**config.mk**
```make
export PLATFORM = asap7
export DESIGN_NAME = t2mi_ts_mux
export DESIGN_NICKNAME = d
export VERILOG_FILES = /design/src/rtl/t2mi_ts_mux.sv
export SDC_FILE = /design/constraint.sdc
export NUM_CORES = 1
export LEC_CHECK = 0
export ABC_AREA = 0
export BUFFER_PORTS_ARGS = -buffer_cell BUFx2_ASAP7_75t_R
export CAP_MARGIN = 25
export CORE_AREA = 2 2 12.4 12.6
export CORNER = TC
export CTS_BUF_LIST = BUFx2_ASAP7_75t_R BUFx4_ASAP7_75t_R BUFx8_ASAP7_75t_R
export DETAILED_ROUTE_END_ITERATION = 8
export DIE_AREA = 0 0 14.4 14.6
export PLACE_DENSITY = 0.67
export RECOVER_POWER = 50
export SLEW_MARGIN = 15
export SYNTH_ARGS = -nofsm -noshare
export SYNTH_HDL_FRONTEND = slang
export SYNTH_SLANG_ARGS = --single-unit
```
**constraint.sdc**
```tcl
# times in ps, capacitances in fF
create_clock -name CLK -period 317 [get_ports CLK]
set_clock_uncertainty 15 [all_clocks]
set_input_delay 15.85 -clock CLK [delete_from_list [all_inputs] [get_ports CLK]]
set_output_delay 15.85 -clock CLK [all_outputs]
set_load 0.5 [all_outputs]
```
**src/rtl/t2mi_ts_mux.sv**
```systemverilog
// t2mi_ts_mux: round-robin multiplexer of N_CH T2-MI byte streams into one
// 188-byte transport stream. Each packet carries its channel PID, a
// per-channel continuity counter, and a pointer field or a zero-length
// adaptation field chosen from the distance to the next T2-MI packet start.
// Empty slots are filled with null packets when NULL_INSERT=1.
module t2mi_ts_mux #(
    parameter int N_CH        = 2,
    parameter int LEVEL_W     = 12,
    parameter bit NULL_INSERT = 1'b1
) (
    input  logic                    CLK,
    input  logic                    RST,
    input  logic                    SLOT_EN,
    input  logic [8*N_CH-1:0]       CH_DATA,
    input  logic [LEVEL_W*N_CH-1:0] CH_LEVEL,
    input  logic [8*N_CH-1:0]       CH_SOP_DIST,
    input  logic [13*N_CH-1:0]      CH_PID,
    output logic [N_CH-1:0]         CH_RD_REQ,
    output logic [7:0]              DATA_OUT,
    output logic                    ENA_OUT,
    output logic                    PSYNC_OUT,
    output logic [2:0]              CH_SEL
);

    typedef enum logic [1:0] {
        ARB = 2'd0,
        HDR = 2'd1,
        PAY = 2'd2
    } state_t;

    localparam logic [LEVEL_W-1:0] READY_LEVEL = LEVEL_W'(184);
    localparam logic [2:0]         NULL_SEL    = 3'd7;

    state_t      state_q, state_d;
    logic [7:0]  cnt_q, cnt_d;
    logic [2:0]  rr_q, rr_d;
    logic [2:0]  grant_q, grant_d;
    logic        null_q, null_d;
    logic [12:0] pid_q, pid_d;
    logic [7:0]  dist_q, dist_d;
    logic [3:0]  cc_q [8];
    logic [3:0]  cc_d [8];
    logic [7:0]  data_q, data_d;
    logic        ena_q, ena_d;
    logic        psync_q, psync_d;
    logic [2:0]  sel_q, sel_d;

    logic [7:0]  data_arr_s [8];
    logic [7:0]  dist_arr_s [8];
    logic [12:0] pid_arr_s  [8];
    logic [7:0]  ready_s;
    logic        found_s;
    logic [2:0]  win_s;
    logic [3:0]  idx_s;
    logic        pusi_s;
    logic [1:0]  afc_s;
    logic        extra_s;
    logic [3:0]  cc_cur_s;
    logic        pay_read_s;

    // Unpack the per-channel buses into 8-entry arrays; unused lanes read as zero
    for (genvar gi = 0; gi < 8; gi++) begin : g_lane
        if (gi < N_CH) begin : g_used
            assign data_arr_s[gi] = CH_DATA[8*gi +: 8];
            assign dist_arr_s[gi] = CH_SOP_DIST[8*gi +: 8];
            assign pid_arr_s[gi]  = CH_PID[13*gi +: 13];
            assign ready_s[gi]    = (CH_LEVEL[LEVEL_W*gi +: LEVEL_W] >= READY_LEVEL);
        end else begin : g_unused
            assign data_arr_s[gi] = 8'd0;
            assign dist_arr_s[gi] = 8'd0;
            assign pid_arr_s[gi]  = 13'd0;
            assign ready_s[gi]    = 1'b0;
        end
    end

    // Round-robin search: first ready channel at or after the pointer, with wrap
    always_comb begin
        found_s = 1'b0;
        win_s   = 3'd0;
        idx_s   = 4'd0;
        for (int k = 0; k < N_CH; k++) begin
            idx_s = {1'b0, rr_q} + 4'(k);
            if (idx_s >= 4'(N_CH)) begin
                idx_s = idx_s - 4'(N_CH);
            end else begin
                idx_s = idx_s;
            end
            if (!found_s && ready_s[idx_s[2:0]]) begin
                found_s = 1'b1;
                win_s   = idx_s[2:0];
            end else begin
                found_s = found_s;
            end
        end
    end

    // Header fields derived from the latched distance; null packets use fixed fields
    always_comb begin
        pusi_s   = !null_q && (dist_q <= 8'd182);
        extra_s  = !null_q && (dist_q <= 8'd183);
        afc_s    = (!null_q && (dist_q == 8'd183)) ? 2'b11 : 2'b01;
        cc_cur_s = null_q ? 4'd0 : cc_q[grant_q];
    end

    // Packet sequencer: arbitration, header bytes, payload bytes, CC update
    always_comb begin
        state_d    = state_q;
        cnt_d      = cnt_q;
        rr_d       = rr_q;
        grant_d    = grant_q;
        null_d     = null_q;
        pid_d      = pid_q;
        dist_d     = dist_q;
        sel_d      = sel_q;
        data_d     = data_q;
        ena_d      = 1'b0;
        psync_d    = 1'b0;
        pay_read_s = 1'b0;
        for (int i = 0; i < 8; i++) begin
            cc_d[i] = cc_q[i];
        end
        if (SLOT_EN) begin
            case (state_q)
                ARB: begin
                    if (found_s) begin
                        grant_d = win_s;
                        null_d  = 1'b0;
                        pid_d   = pid_arr_s[win_s];
                        dist_d  = dist_arr_s[win_s];
                        sel_d   = win_s;
                        rr_d    = (win_s == 3'(N_CH - 1)) ? 3'd0 : (win_s + 3'd1);
                        data_d  = 8'h47;
                        ena_d   = 1'b1;
                        psync_d = 1'b1;
                        cnt_d   = 8'd1;
                        state_d = HDR;
                    end else if (NULL_INSERT) begin
                        null_d  = 1'b1;
                        pid_d   = 13'h1FFF;
                        dist_d  = 8'hFF;
                        sel_d   = NULL_SEL;
                        data_d  = 8'h47;
                        ena_d   = 1'b1;
                        psync_d = 1'b1;
                        cnt_d   = 8'd1;
                        state_d = HDR;
                    end else begin
                        state_d = ARB;
                    end
                end
                HDR: begin
                    ena_d = 1'b1;
                    cnt_d = cnt_q + 8'd1;
                    case (cnt_q)
                        8'd1:    data_d = {1'b0, pusi_s, 1'b0, pid_q[12:8]};
                        8'd2:    data_d = pid_q[7:0];
                        default: begin
                            data_d  = {2'b00, afc_s, cc_cur_s};
                            state_d = PAY;
                        end
                    endcase
                end
                PAY: begin
                    ena_d = 1'b1;
                    cnt_d = cnt_q + 8'd1;
                    if (null_q) begin
                        data_d = 8'hFF;
                    end else if ((cnt_q == 8'd4) && extra_s) begin
                        // pointer field, or adaptation_field_length 0 when d == 183
                        data_d = pusi_s ? dist_q : 8'h00;
                    end else begin
                        pay_read_s = 1'b1;
                        data_d     = data_arr_s[grant_q];
                    end
                    if (cnt_q == 8'd187) begin
                        cnt_d   = 8'd0;
                        state_d = ARB;
                        if (!null_q) begin
                            cc_d[grant_q] = cc_q[grant_q] + 4'd1;
                        end else begin
                            cc_d[grant_q] = cc_q[grant_q];
                        end
                    end else begin
                        state_d = PAY;
                    end
                end
                default: begin
                    cnt_d   = 8'd0;
                    state_d = ARB;
                end
            endcase
        end else begin
            state_d = state_q;
        end
    end

    // Pop strobe is combinational so the head byte is consumed in the deciding cycle
    always_comb begin
        CH_RD_REQ = {N_CH{1'b0}};
        for (int i = 0; i < N_CH; i++) begin
            CH_RD_REQ[i] = !RST && pay_read_s && (grant_q == 3'(i));
        end
    end

    // State and output registers with synchronous reset
    always_ff @(posedge CLK) begin
        if (RST) begin
            state_q <= ARB;
            cnt_q   <= 8'd0;
            rr_q    <= 3'd0;
            grant_q <= 3'd0;
            null_q  <= 1'b0;
            pid_q   <= 13'd0;
            dist_q  <= 8'd0;
            data_q  <= 8'd0;
            ena_q   <= 1'b0;
            psync_q <= 1'b0;
            sel_q   <= NULL_SEL;
            for (int i = 0; i < 8; i++) begin
                cc_q[i] <= 4'd0;
            end
        end else begin
            state_q <= state_d;
            cnt_q   <= cnt_d;
            rr_q    <= rr_d;
            grant_q <= grant_d;
            null_q  <= null_d;
            pid_q   <= pid_d;
            dist_q  <= dist_d;
            data_q  <= data_d;
            ena_q   <= ena_d;
            psync_q <= psync_d;
            sel_q   <= sel_d;
            for (int i = 0; i < 8; i++) begin
                cc_q[i] <= cc_d[i];
            end
        end
    end

    assign DATA_OUT  = data_q;
    assign ENA_OUT   = ena_q;
    assign PSYNC_OUT = psync_q;
    assign CH_SEL    = sel_q;

endmodule

```
## After elaboration in Yosys (flattened, before gate mapping)

Memories as Yosys holds them, arrays and structs flattened. A register that Yosys moved wholly into a read port is not among the register bits.
Cells that the tools add are included.

- Register bits: 51
- RAM bits: 32
- Bits of input ports: 85
- Output and inout bits: 15
- Memories: 1

Memory list:

| memory | words | width | rd ports | clocked after Yosys merged registers in | write ports | line | text |
|---|---|---|---|---|---|---|---|
| cc_q | 8 | 4 | 9 | 1 | 8 | 41 | `logic [3:0] cc_q [8];` |

- $add $sub $neg: 6
- Order comparisons: 11
- Equality and inequality tests: 10
- Muxes and demuxes: 63
- Bitwise gates (word level): 11
- Reductions and logical operators: 22

Operators by type and width:

| operator | number |
|---|---|
| $mux 32 | 4 |
| $mux 8 | 9 |
| $bwmux 32 | 2 |
| $bmux 8 s3 | 2 |
| $pmux 8 s3 | 2 |
| $mux 4 | 10 |
| $bmux 13 s3 | 1 |
| $mux 13 | 3 |
| $ge 12x8->1 const B | 2 |
| $mux 3 | 8 |
| $eq 8x8->1 const B | 2 |
| $le 8x8->1 const B | 2 |
| $pmux 8 s2 | 1 |
| $mux 1 | 14 |
| $demux 4 s3 | 1 |
| $logic_and 1x1->1 | 9 |
| $add 8x1->8 const B | 1 |
| $eq 8x1->1 const B | 1 |
| $eq 8x2->1 const B | 1 |
| $eq 8x3->1 const B | 1 |
| $ge 4x4->1 const B | 2 |
| $lt 3x4->1 const B | 2 |
| $not 3->4 | 2 |
| $or 1x1->1 | 8 |
| other kinds (23) | 33 |

## Depth between registers and ports, before layout

Gate-level depths: netlist of the first run.

- Depth after elaboration: 13
- Depth in mapped cells: 7
- Depth with buffers taken out: 5

## Worst setup path before layout of the first run

OpenSTA, ideal clock, no wires.

- Path kind: flip-flop to flip-flop
- From: register cnt_q[1]
- To: memory cc_q[0][0]
- Library setup time: 6.8 ps
- Arrival: 259.3 ps
- Path slack: 35.9 ps
- Stages on the path, launching flop included: 6
- Path buffers: 0
- Period minus slack after synthesis: 281.1 ps
- Cell sequence: DFFHQNx1 -> OR3x1 -> OR3x1 -> OR4x1 -> AO21x1 -> AO222x2

RTL lines:

| item | line | text |
|---|---|---|
| start, declared | 35 | `logic [7:0] cnt_q, cnt_d;` |
| start signal, assigned | 224 | `cnt_q <= cnt_d;` |
| end, declared | 41 |  |

## Worst setup path in the final report of the first run

- From: register dist_q[4]
- To: output CH_RD_REQ[1]

- Longest elaborated chain between the ends: 9

Ends and longest elaborated chain:

| item | line | text |
|---|---|---|
| start, declared | 40 | `logic [7:0] dist_q, dist_d;` |
| start signal, assigned | 229 | `dist_q <= dist_d;` |
| $le 8x8->1 | 100 | `extra_s = !null_q && (dist_q <= 8'd183);` |
| $logic_and 1x1->1 | 100 |  |
| $logic_and 1x1->1 | 168 | `end else if ((cnt_q == 8'd4) && extra_s) begin` |
| $mux 1 | 168 |  |
| $mux 1 | 166 | `if (null_q) begin` |
| $mux 1 | 123 | `case (state_q)` |
| $mux 1 | 122 | `if (SLOT_EN) begin` |
| $logic_and 1x1->1 (2 in series) | 201 | `CH_RD_REQ[i] = !RST && pay_read_s && (grant_q == 3'(i));` |
| end, declared | 18 | `output logic [N_CH-1:0] CH_RD_REQ,` |

Every way passes these cells.

==> results.md, run 1 <==
- The worst reg2reg path startpoint is state_q[0].
- After detailed routing, the number of remaining DRC violations is 0.
- The routed length on M3 is 833 um.
- The H-tree depth is 2.
- The number of placed instances, taps included, is 562.
- Across the run, the number of max-cap violations was 0.
- The start point of the critical path is dist_q[4].
- The minimum clock period is 310 ps.
- The maximum number of pins on one net before global-route repair is 25.
- Setup violations remaining at the end of the flow were counted as 0.
- The first detailed-routing pass took 4 iterations.
- A synthesized cell averages 0.119 um^2.
- The core region is 106 um^2.
- The number of pins with negative max-slew slack in the final report is 0.
- The starting density of the core is 45.4%.
- TritonCTS built the clock tree.
- Cells with a size suffix above 1 make up 52.3% of the layout.
- The vias per cell is 6.70.
- The total I/O pin count is 100.
- The floorplan step defined a die boundary enclosing 210 um^2.
- For this run, the number of Yosys warnings is 1.
- The synthesized netlist devotes 2.00% of its cell area to XOR and XNOR gates.
- The peak supply drop is 2.53 mV.
- The average detailed-routed wire length per instance is 2.17 um.
- After synthesis, the largest area contributor takes up 33.4% of total cell area.
- Counting along the longest clock path gives a buffer depth of 2.
- The detailed-routed wire length on M4 is 203 um.
- In this run the static leakage power is 59.4 nW.
- At the end of routability-driven placement, the weighted congestion stood at 0.558.
- Of the synthesized area, sequential elements account for 33.4%.
- The number of buffers created by CTS is 5.
- The wire length of the first global-routing pass is 2.19 mm.
- The later pin in the worst-skew pair is clocked with a latency of 66 ps.
- The number of global-route vias before repair is 4402.
- The final count of hold timing violations is 0.
- For the pin with the worst max-slew slack, the measured transition is 120 ps.
- Summing the areas of all fa, ha and maj instances in the mapped netlist gives 0.273% of the synthesized area.
- The count of unique library cells instantiated by Yosys is 33.
- After Yosys synthesis, and, or, nand and nor cells account for 21.4% of the synthesized area.
- The wire length after detailed routing is 1.62 mm.
- The all-layer global routing usage is 7.92%.
- The leftover overflow at the end of global routing is 0.
- The detailed-routing wirelength on M2 is 494 um.
- Prior to clock tree synthesis, the placed netlist has a worst setup slack of 20.7 ps.
- The maximum clock frequency is 3230 MHz.
- Of all cell types, the one taking the most synthesized area is DFFHQNx1_ASAP7_75t_R.
- The critical hold path startpoint is CH_DATA[9].
- The number of storage elements in the synthesis netlist is 55.
- The worst setup path is launched from a register.
- The data required time at the worst endpoint is 286 ps.
- The share of the clock period used by the worst path after layout is 97.7%.
- The die is 14.4 um wide.
- The power density over the cells is 7320 nW/um^2.
- The post-route worst setup slack is 7.27 ps.
- The largest fanout of any net on the critical path is 3.
- The clock sink count is 55.
- The compound-cell area share of the yosys netlist is 31.1%.
- The vertical die dimension is 14.6 um.
- Sorting the synthesized cells by area gives the leading types as DFFHQNx1_ASAP7_75t_R, AOI221x1_ASAP7_75t_R, INVx1_ASAP7_75t_R, AO21x1_ASAP7_75t_R, AND2x2_ASAP7_75t_R.
- Port buffering added 93 buffers.
- The arrival time of data at the critical path endpoint is 279 ps.
- The area added between synthesis and finish is 46.6%.
- Measured against its own limit, the worst slew margin works out to 62.5%.
- In the final design database the tool counted 755 nets.
- The critical path in this run is classified as register to output pin.
- The share of async-settable or async-resettable flops after synthesis is 0%.
- The highest layer touched by signal routing is M5.
- In this run the remaining antenna-violating nets after routing total 0.
- The worst setup path is captured at an output pin.
- Excluding fillers, the count of instances in the completed layout stands at 747.
- The netlist area before placement is 48.0 um^2.
- The worst min-delay path class is input port to register.
- By area, the combinational part of the netlist is dominated by compound AO/OA/AOI/OAI gates.
- The number of nets produced by synthesis is 488.
- The final antenna diode count is 0.
- The sum of net half-perimeters after detailed placement is 926 um.
- The floorplan has 38 rows.
- The cell count after synthesis came out at 403.
- Fill cells in the final layout number 480.
- In this run, the number of DRC markers left after iteration 0 of detailed routing was 150.
- The detailed-route via count is 5008.
- For this run, the leading register cell type out of synthesis is DFFHQNx1_ASAP7_75t_R.
- The run finished with clean final reports.
- The worst slack on hold paths is 1.30 ps.
- In this run the clock root is driven by a BUFx2_ASAP7_75t_R.
- The clock slew seen by the registers of the worst setup and hold paths is 63 ps.
[report_power, final]
group          internal [W]  switching [W]
combinational     0.0000931      0.0000809
sequential         0.000227      0.0000137
clock             0.0000235      0.0000761
[synth_stat cells, drive strengths merged (8+ instances only)]
library cell  number
AND2              28
AND3              18
AO21              45
AO221             10
AOI221            22
BUF               22
DFFHQN            55
INV               91
NAND2             20
NOR2               8
OR3               14
[layout by cell type (no fill, tap or decap), types with 6 or more instances in the layout]
| cell | count |
|---|---|
| AND2x2_ASAP7_75t_R | 28 |
| AND3x1_ASAP7_75t_R | 18 |
| AND4x1_ASAP7_75t_R | 6 |
| AO21x1_ASAP7_75t_R | 44 |
| AO221x1_ASAP7_75t_R | 10 |
| AOI211x1_ASAP7_75t_R | 6 |
| AOI221x1_ASAP7_75t_R | 22 |
| BUFx2_ASAP7_75t_R | 267 |
| BUFx3_ASAP7_75t_R | 20 |
| DFFHQNx1_ASAP7_75t_R | 54 |
| INVx1_ASAP7_75t_R | 91 |
| NAND2x1_ASAP7_75t_R | 19 |
| NOR2x1_ASAP7_75t_R | 8 |
| OA211x2_ASAP7_75t_R | 6 |
| OA21x2_ASAP7_75t_R | 7 |
| OR2x2_ASAP7_75t_R | 6 |
| OR3x1_ASAP7_75t_R | 14 |
[routing by layer]
metal  vias up  GRT usage, %
M7           -             0
M6           0             0
M5           0          2.15
M4          67          3.87
M3         414          16.9
M2        2616          15.4
M1        1911             -
[state kept, by name (all words and copies together) (netlist names), named ones only]
register	flops
DATA_OUT	8
pid_q	13
PSYNC_OUT	1
ENA_OUT	1
rr_q	1
grant_q	1
CH_SEL	2
cnt_q	8
cc_q	8
null_q	1
dist_q	8
state_q	2
[layout make-up]
class                           count  area [um^2]  area share, %
Multi-Input combinational cell    235         26.6           37.7
Timing Repair Buffer              282         20.8           29.6
Sequential cell                    55         16.1           22.8
Inverter                           91         3.98           5.66
Tap cell                           76         2.22           3.15
Clock buffer                        5        0.365          0.518
Clock inverter                      3        0.335          0.477
[worst max-delay path, stage by stage (launching register included)]
cell	delay [ps]
DFFHQNx1_ASAP7_75t_R	67
OR3x1_ASAP7_75t_R	33
AO21x2_ASAP7_75t_R	30
NAND2x2_ASAP7_75t_R	17
AND5x1_ASAP7_75t_R	44
BUFx2_ASAP7_75t_R	21
[per-stage QoR]
stage	util, %	cell area (um^2)	power, W	setup TNS (ps)
final	66.5	70.3	0.000515	0
after global routing	66.5	70.3	0.000528	-0.304
after CTS	63.1	66.8	0.000495	0
after detailed placement	53.3	56.4	0.000376	0
after global placement	53.3	56.4	0.000375	0
after floorplan	-	48.0	0.000341	0
[what timing repair did]
item	in CTS	in global routing
hold endpoints to repair	44	14
pin swaps	3	1
resized for setup	3	2
setup buffers	11	1
endpoints found under the setup margin	2	2
hold buffers	117	48
[cell families after synthesis]
| kind of cell | count (synthesis) |
|---|---|
| AOI/OAI and AO/OA | 116 |
| buffers and inverters | 113 |
| and+or+nand+nor | 112 |
| DFF | 55 |
| xor gates and xnor gates | 6 |
| adders and majority gates | 1 |
[path summary, 6_finish.rpt]
kind	end	slack, ps	depth (start not counted)
setup / recovery	CH_RD_REQ[1]	7	5
hold / removal	DATA_OUT[1]	1	5
setup reg to reg	pid_q[5]	10	5
hold reg to reg	DATA_OUT[6]	49	2
(Power assumes the default switching activity.)
==> run 2, diff against run 1 <==
- REMOVE_ABC_BUFFERS: not set -> 1
==> run 2 against run 1 <==
  * Design area down 1.9%
  * Global-route usage down 0.27 points
  * Via count down 5.3%
  * Clock power down 11%
  * Total power down 4.3%
  * Die area unchanged
  * Critical path type unchanged
  * Highest routed layer unchanged
==> results.md, run 2 (synthesis results as in run 1) <==
- The buffer type at the clock tree root was BUFx2_ASAP7_75t_R (unchanged).
- The starting density of the core is 45.4% (unchanged).
- The number of cells in the design after placement was 561 (was 562).
- The H-tree depth is 2 (unchanged).
- The number of global-route vias before repair is 4395 (was 4402).
- The all-layer global routing usage is 7.65% (was 7.92%).
- The class of the most critical setup path is register to output pin (unchanged).
- The detailed-route via count came to 4742 (was 5008).
- The number of DRC markers in iteration 0 came to 104 (was 150).
- The number of buffers on the longest clock path is 2 (unchanged).
- The area added between synthesis and finish came to 43.8% (was 46.6%).
- The maximum clock frequency is 3230 MHz (about the same).
- The sum of buffers and inverters on the critical path is 1 (unchanged).
- The post-layout net count came to 737 (was 755).
- The total power consumption of the routed design came to 0.000493 W (was 0.000515 W).
- The number of pins with negative max-slew slack in the final report is 0 (unchanged).
- The final antenna diode count came to 0 (unchanged).
- The sum of net half-perimeters after detailed placement is 913 um (was 926 um).
- The minimum clock period is 309 ps (was 310 ps).
- The layout cell share with drive strength beyond 1 is 51.0% (was 52.3%).
- The vias per cell is 6.50 (was 6.70).
- The max capacitance violation total is 0 (unchanged).
- The final weighted congestion in routability-driven placement is 0.583 (was 0.558).
- The number of standard cells in the layout, taps in and fillers out came to 729 (was 747).
- The final count of hold timing violations is 0 (unchanged).
- The average detailed-routed wire length per instance is 1.99 um (was 2.17 um).
- The arrival time of data at the critical path endpoint is 279 ps (about the same).
- The transition time of the tightest slew-check pin came to 119 ps (was 120 ps).
- The most flop-heavy register is pid_q (unchanged).
- The wire length after detailed routing is 1.45 mm (was 1.62 mm).
- The cell class contributing the biggest share of worst-path delay is simple AND/OR/NAND/NOR gates (unchanged).
- The DRC violation count after routing is 0 (unchanged).
- The setup slack at placement came to 22.3 ps (was 20.7 ps).
- The clock latency reported for the late side of the worst-skew pair is 61 ps (was 66 ps).
- The max-slew headroom at the worst pin is 62.9% (was 62.5%).
- The maximum number of pins on one net before global-route repair is 34 (was 25).
- The row count is 38 (unchanged).
- The data required time at the worst endpoint is 286 ps (about the same).
- The peak per-stage delay on the critical path is 67 ps (about the same).
- The number of buffers created by CTS is 5 (unchanged).
- Most used cells in the layout excluding fill and tap cells: BUFx2_ASAP7_75t_R, INVx1_ASAP7_75t_R, DFFHQNx1_ASAP7_75t_R (unchanged).
- The cell leakage power was 57.9 nW (was 59.4 nW).
- The vertical die dimension is 14.6 um (unchanged).
- The setup TNS is 0 ps (unchanged).
- The number of flip-flops in the largest register is 13 (unchanged).
- The clock sink count came to 55 (unchanged).
- The width of the die is 14.4 um (unchanged).
- The worst min-delay path class was input port to register (unchanged).
- The share of the clock period used by the worst path after layout was 97.6% (was 97.7%).
- The peak supply drop was 3.00 mV (was 2.53 mV).
- The type of destination of the critical path is an output pin (unchanged).
- The number of setup violations in the final report came to 0 (unchanged).
- The wire length of the first global-routing pass came to 2.13 mm (was 2.19 mm).
- The leftover overflow at the end of global routing is 0 (unchanged).
- The largest fanout of any net on the critical path is 7 (was 3).
- The quantity of I/O buffers inserted on ports is 93 (unchanged).
- Run status: completed (unchanged).
- The most common cell after layout, fill and taps aside was BUFx2_ASAP7_75t_R (unchanged).
- The type of origin of the critical path is a register (unchanged).
- The count of nets left with antenna violations after detail routing is 0 (unchanged).
- The post-route worst setup slack is 7.61 ps (was 7.27 ps).
- The area of the die is 210 um^2 (unchanged).
- The clock slew seen by the registers of the worst setup and hold paths is 52 ps (was 63 ps).
- Cell-by-cell listing of the critical path: OR3x1, AO21x2, NAND2x2, AND5x1, BUFx2 (unchanged).
- The number of iterations in the first detailed-routing pass is 4 (unchanged).
- The total I/O pin count is 100 (unchanged).
- The standard cell with the maximum stage delay on the critical path is DFFHQNx1_ASAP7_75t_R (unchanged).
- The power density over the cells was 7140 nW/um^2 (was 7320 nW/um^2).
- The CTS tree is done (unchanged).
- The floorplan core area is 106 um^2 (unchanged).
[run 2: stage by stage]
stage	util, %	hold slack, ps	instance area (um^2)
5_1_grt	65.2	0.805	69.0
2_1_floorplan	-	-4.44	46.3
3_3_place_gp	53.2	27.4	56.3
6_report	65.2	2.01	69.0
3_5_place_dp	53.2	27.8	56.3
4_1_cts	62.8	-43.3	66.5
[run 2: worst paths after layout]
check             slack, ps  cells after the start   startpoint           end
hold reg to reg          47                      2  DATA_OUT[0]   DATA_OUT[0]
setup reg to reg          9                      7     cnt_q[5]   DATA_OUT[1]
setup / recovery          8                      5    dist_q[3]  CH_RD_REQ[0]
hold / removal            2                      3          RST    cc_q[1][0]
[run 2: area by class of cell]
type / instances / area, um^2
Fill cell: 495 / 36.8
Multi-Input combinational cell: 235 / 26.6
Timing Repair Buffer: 264 / 19.6
Sequential cell: 55 / 16.1
Inverter: 91 / 3.98
Tap cell: 76 / 2.22
Clock buffer: 6 / 0.437
Clock inverter: 2 / 0.146
[run 2: routing by layer]
metal | vias to the layer above | part of all wire (%) | GRT usage [%] | wire length, um
M7 | - | 0 | 0 | 0
M6 | 0 | 0 | 0 | 0
M5 | 0 | 5.8 | 2.69 | 84
M4 | 59 | 14 | 3.52 | 206
M3 | 375 | 48 | 15.8 | 692
M2 | 2433 | 32 | 15.2 | 465
M1 | 1875 | - | - | -
[run 2: tightest hold or removal path: cells and delay by family]
family                 cells  cell delay [ps]
AOI/OAI and AO/OA          1               17
buffers and inverters      2               56
[run 2: repair_timing]
| action | in CTS | in global routing |
|---|---|---|
| setup buffers | 9 | 7 |
| gates resized for setup | 3 | 3 |
| endpoints found under the hold margin | 34 | 10 |
| endpoints found under the setup margin | 2 | 3 |
| hold buffers | 118 | 26 |
| pin swaps | 2 | 1 |
[run 2: power breakdown]
group          internal (W)  leakage, nW   total, W  switching, W
logic             0.0000881         45.0   0.000164     0.0000761
clock network     0.0000218        0.563  0.0000885     0.0000667
registers          0.000227         12.4   0.000240     0.0000129
total              0.000337         57.9   0.000493      0.000156
==> run 3, diff against run 2 <==
- PLACE_DENSITY: 0.67 -> 0.8
==> run 3 against run 2 <==
  * Highest routed layer is now M7
  * Die area did not move
  * Register-to-register slack worse by 4 ps
  * Non-clock buffer count down 4
  * Worst hold slack improved by 1.2 ps
  * Cell count down 0.55%
  * Largest power group unchanged
  * Critical endpoint is now cc_q[0][0]
  * Critical path type is now register to register
  * Maximum frequency fell by 0.78%
  * Flip-flop and latch count did not move
  * Largest cell class unchanged
==> results.md, run 3 (synthesis results as in run 1) <==
- Run status: completed (unchanged).
- The peak-usage layer in the global routing report is M3 (unchanged).
- The starting density of the core was 45.4% (unchanged).
- The arrival time of data at the critical path endpoint is 359 ps (was 279 ps).
- The area of the die is 210 um^2 (unchanged).
- The most common cell after layout, fill and taps aside was BUFx2_ASAP7_75t_R (unchanged).
- The count of nets left with antenna violations after detail routing was 0 (unchanged).
- The average detailed-routed wire length per instance is 2.18 um (was 1.99 um).
- The routed length on M3 is 824 um (was 692 um).
- The H-tree depth was 2 (unchanged).
- The number of buffers on the longest clock path came to 2 (unchanged).
- The post-route standard cell area excluding fillers is 69.1 um^2 (was 69.0 um^2).
- The CTS tree is done (unchanged).
- The power density over the cells is 7460 nW/um^2 (was 7140 nW/um^2).
- The clock slew seen by the registers of the worst setup and hold paths is 53 ps (was 52 ps).
- The cell class contributing the biggest share of worst-path delay is simple AND/OR/NAND/NOR gates (unchanged).
- The cell area reported after detailed placement is 56.1 um^2 (was 56.3 um^2).
- The share of the clock period used by the worst path after layout was 98.4% (was 97.6%).
- The floorplan core area is 106 um^2 (unchanged).
- The leftover overflow at the end of global routing is 0 (unchanged).
- The detailed-routing wirelength on M2 was 458 um (was 465 um).
- The number of global-route vias before repair is 4409 (was 4395).
- The data required time at the worst endpoint is 365 ps (was 286 ps).
- The wire length after detailed routing is 1.58 mm (was 1.45 mm).
- The final antenna diode count is 0 (unchanged).
- The wire length of the first global-routing pass is 2.15 mm (was 2.13 mm).
- The width of the die is 14.4 um (unchanged).
- The DRC violation count after routing was 0 (unchanged).
- The vertical die dimension was 14.6 um (unchanged).
- The number of DRC markers in iteration 0 is 113 (was 104).
- The worst min-delay path class was input port to register (unchanged).
- The largest fanout of any net on the critical path is 4 (was 7).
- The class of the most critical setup path is register to register (was register to output pin).
- The number of flip-flops in the largest register is 13 (unchanged).
- The maximum clock frequency is 3210 MHz (was 3230 MHz).
- The maximum number of pins on one net before global-route repair is 34 (unchanged).
- The type of origin of the critical path was a register (unchanged).
- The post-layout net count was 733 (was 737).
- The detailed-route via count came to 4856 (was 4742).
- The buffer type at the clock tree root is BUFx2_ASAP7_75t_R (unchanged).
- The transition time of the tightest slew-check pin is 116 ps (was 119 ps).
- The clock sink count is 55 (unchanged).
- The row count was 38 (unchanged).
- The peak per-stage delay on the critical path came to 64 ps (was 67 ps).
- The most flop-heavy register is pid_q (unchanged).
- The type of destination of the critical path is a register (was output pin).
- The number of cells in the design after placement is 559 (was 561).
- The total I/O pin count is 100 (unchanged).
- The cell type with the highest occurrence count on the critical path is OR3x1_ASAP7_75t_R.
- The number of setup violations in the final report is 0 (unchanged).
- The peak supply drop is 2.68 mV (was 3.00 mV).
- The cell leakage power is 58.1 nW (was 57.9 nW).
- The worst slack on hold paths came to 3.17 ps (was 2.01 ps).
- The sum of net half-perimeters after detailed placement is 908 um (was 913 um).
- The vias per cell was 6.70 (was 6.50).
- The detailed-routed wire length on M4 came to 208 um (was 206 um).
- The standard cell with the maximum stage delay on the critical path is DFFHQNx1_ASAP7_75t_R (unchanged).
- The max capacitance violation total came to 0 (unchanged).
- The number of standard cells in the layout, taps in and fillers out is 725 (was 729).
- The minimum clock period was 312 ps (was 309 ps).
- The global-route track usage on M3 was 16.7% (was 15.8%).
- Most used cells in the layout excluding fill and tap cells: BUFx2_ASAP7_75t_R, INVx1_ASAP7_75t_R, DFFHQNx1_ASAP7_75t_R (unchanged).
- The final-layout fill cell count came to 430 (was 495).
- The number of buffers created by CTS is 5 (unchanged).
- The sum of buffers and inverters on the critical path is 1 (unchanged).
- Cell-by-cell listing of the critical path: BUFx3, OR3x1, OR3x1, OR4x1, AO21x1, AO222x2 (was OR3x1, AO21x2, NAND2x2, AND5x1, BUFx2).
- Setup repair after global routing could not meet its margin everywhere.
- The number of pins with negative max-slew slack in the final report is 0 (unchanged).
- The clock latency reported for the late side of the worst-skew pair is 63 ps (was 61 ps).
- The final weighted congestion in routability-driven placement was 0.587 (was 0.583).
- The all-layer global routing usage came to 7.80% (was 7.65%).
- The number of iterations in the first detailed-routing pass came to 4 (unchanged).
- The max-slew headroom at the worst pin is 63.9% (was 62.9%).
- The M2 usage came to 14.6% (was 15.2%).
- The quantity of I/O buffers inserted on ports is 93 (unchanged).
- The final count of hold timing violations is 0 (unchanged).
- The area added between synthesis and finish is 44.0% (was 43.8%).
- The layout cell share with drive strength beyond 1 is 50.7% (was 51.0%).
- The global routing M4 resource utilization is 3.55% (was 3.52%).
[run 3: timing repair]
item,4_1_cts,5_1_grt
hold endpoints to repair,40,12
setup buffers,9,5
hold buffers,117,27
endpoints found under the setup margin,2,2
gates resized for setup,3,3
pin swaps,2,2
cloned,0,0
[run 3: final timing paths]
kind | start | to | slack (ps) | cells after the start
max reg2reg | cnt_q[4] | cc_q[0][0] | 5 | 6
min | CH_SOP_DIST[9] | dist_q[1] | 3 | 6
max | cnt_q[4] | cc_q[0][0] | 5 | 6
min reg2reg | DATA_OUT[6] | DATA_OUT[6] | 48 | 2
[run 3: worst min-delay path, delay by kind of cell]
family | cells | cell delay, ps
AO/OA/AOI/OAI | 1 | 13
buffers and inverters | 5 | 74
[run 3: stage by stage]
step / setup TNS, ps / util, % / setup WS, ps / power (W)
finish: 0 / 65.3 / 5.20 / 0.000516
global route: -3.84 / 65.3 / -2.63 / 0.000527
CTS: 0 / 62.9 / 3.98 / 0.000499
detailed placement: 0 / 53.1 / 24.0 / 0.000375
global placement: 0 / 53.1 / 25.9 / 0.000373
floorplan: 0 / - / 11.7 / 0.000332
[run 3: final cells by class]
type                            instances  area, um^2  share of cell area, %
Multi-Input combinational cell        235        26.7                   38.7
Inverter                               91        3.98                   5.76
Timing Repair Buffer                  260        19.4                   28.0
Clock buffer                            7       0.714                   1.03
Tap cell                               76        2.22                   3.21
Clock inverter                          1      0.0875                  0.127
Sequential cell                        55        16.0                   23.2
[run 3: power breakdown]
part	internal [W]	total (W)	switching [W]
logic	0.0000886	0.000168	0.0000795
clock network	0.0000390	0.000107	0.0000677
registers	0.000227	0.000241	0.0000141
total	0.000354	0.000516	0.000161
[run 3: layer usage]
| metal | part of all wire [%] | vias to the layer above |
|---|---|---|
| M1 | - | 1867 |
| M2 | 29 | 2494 |
| M3 | 52 | 413 |
| M4 | 13 | 78 |
| M5 | 5.3 | 2 |
| M6 | 0 | 2 |
| M7 | 0.19 | - |
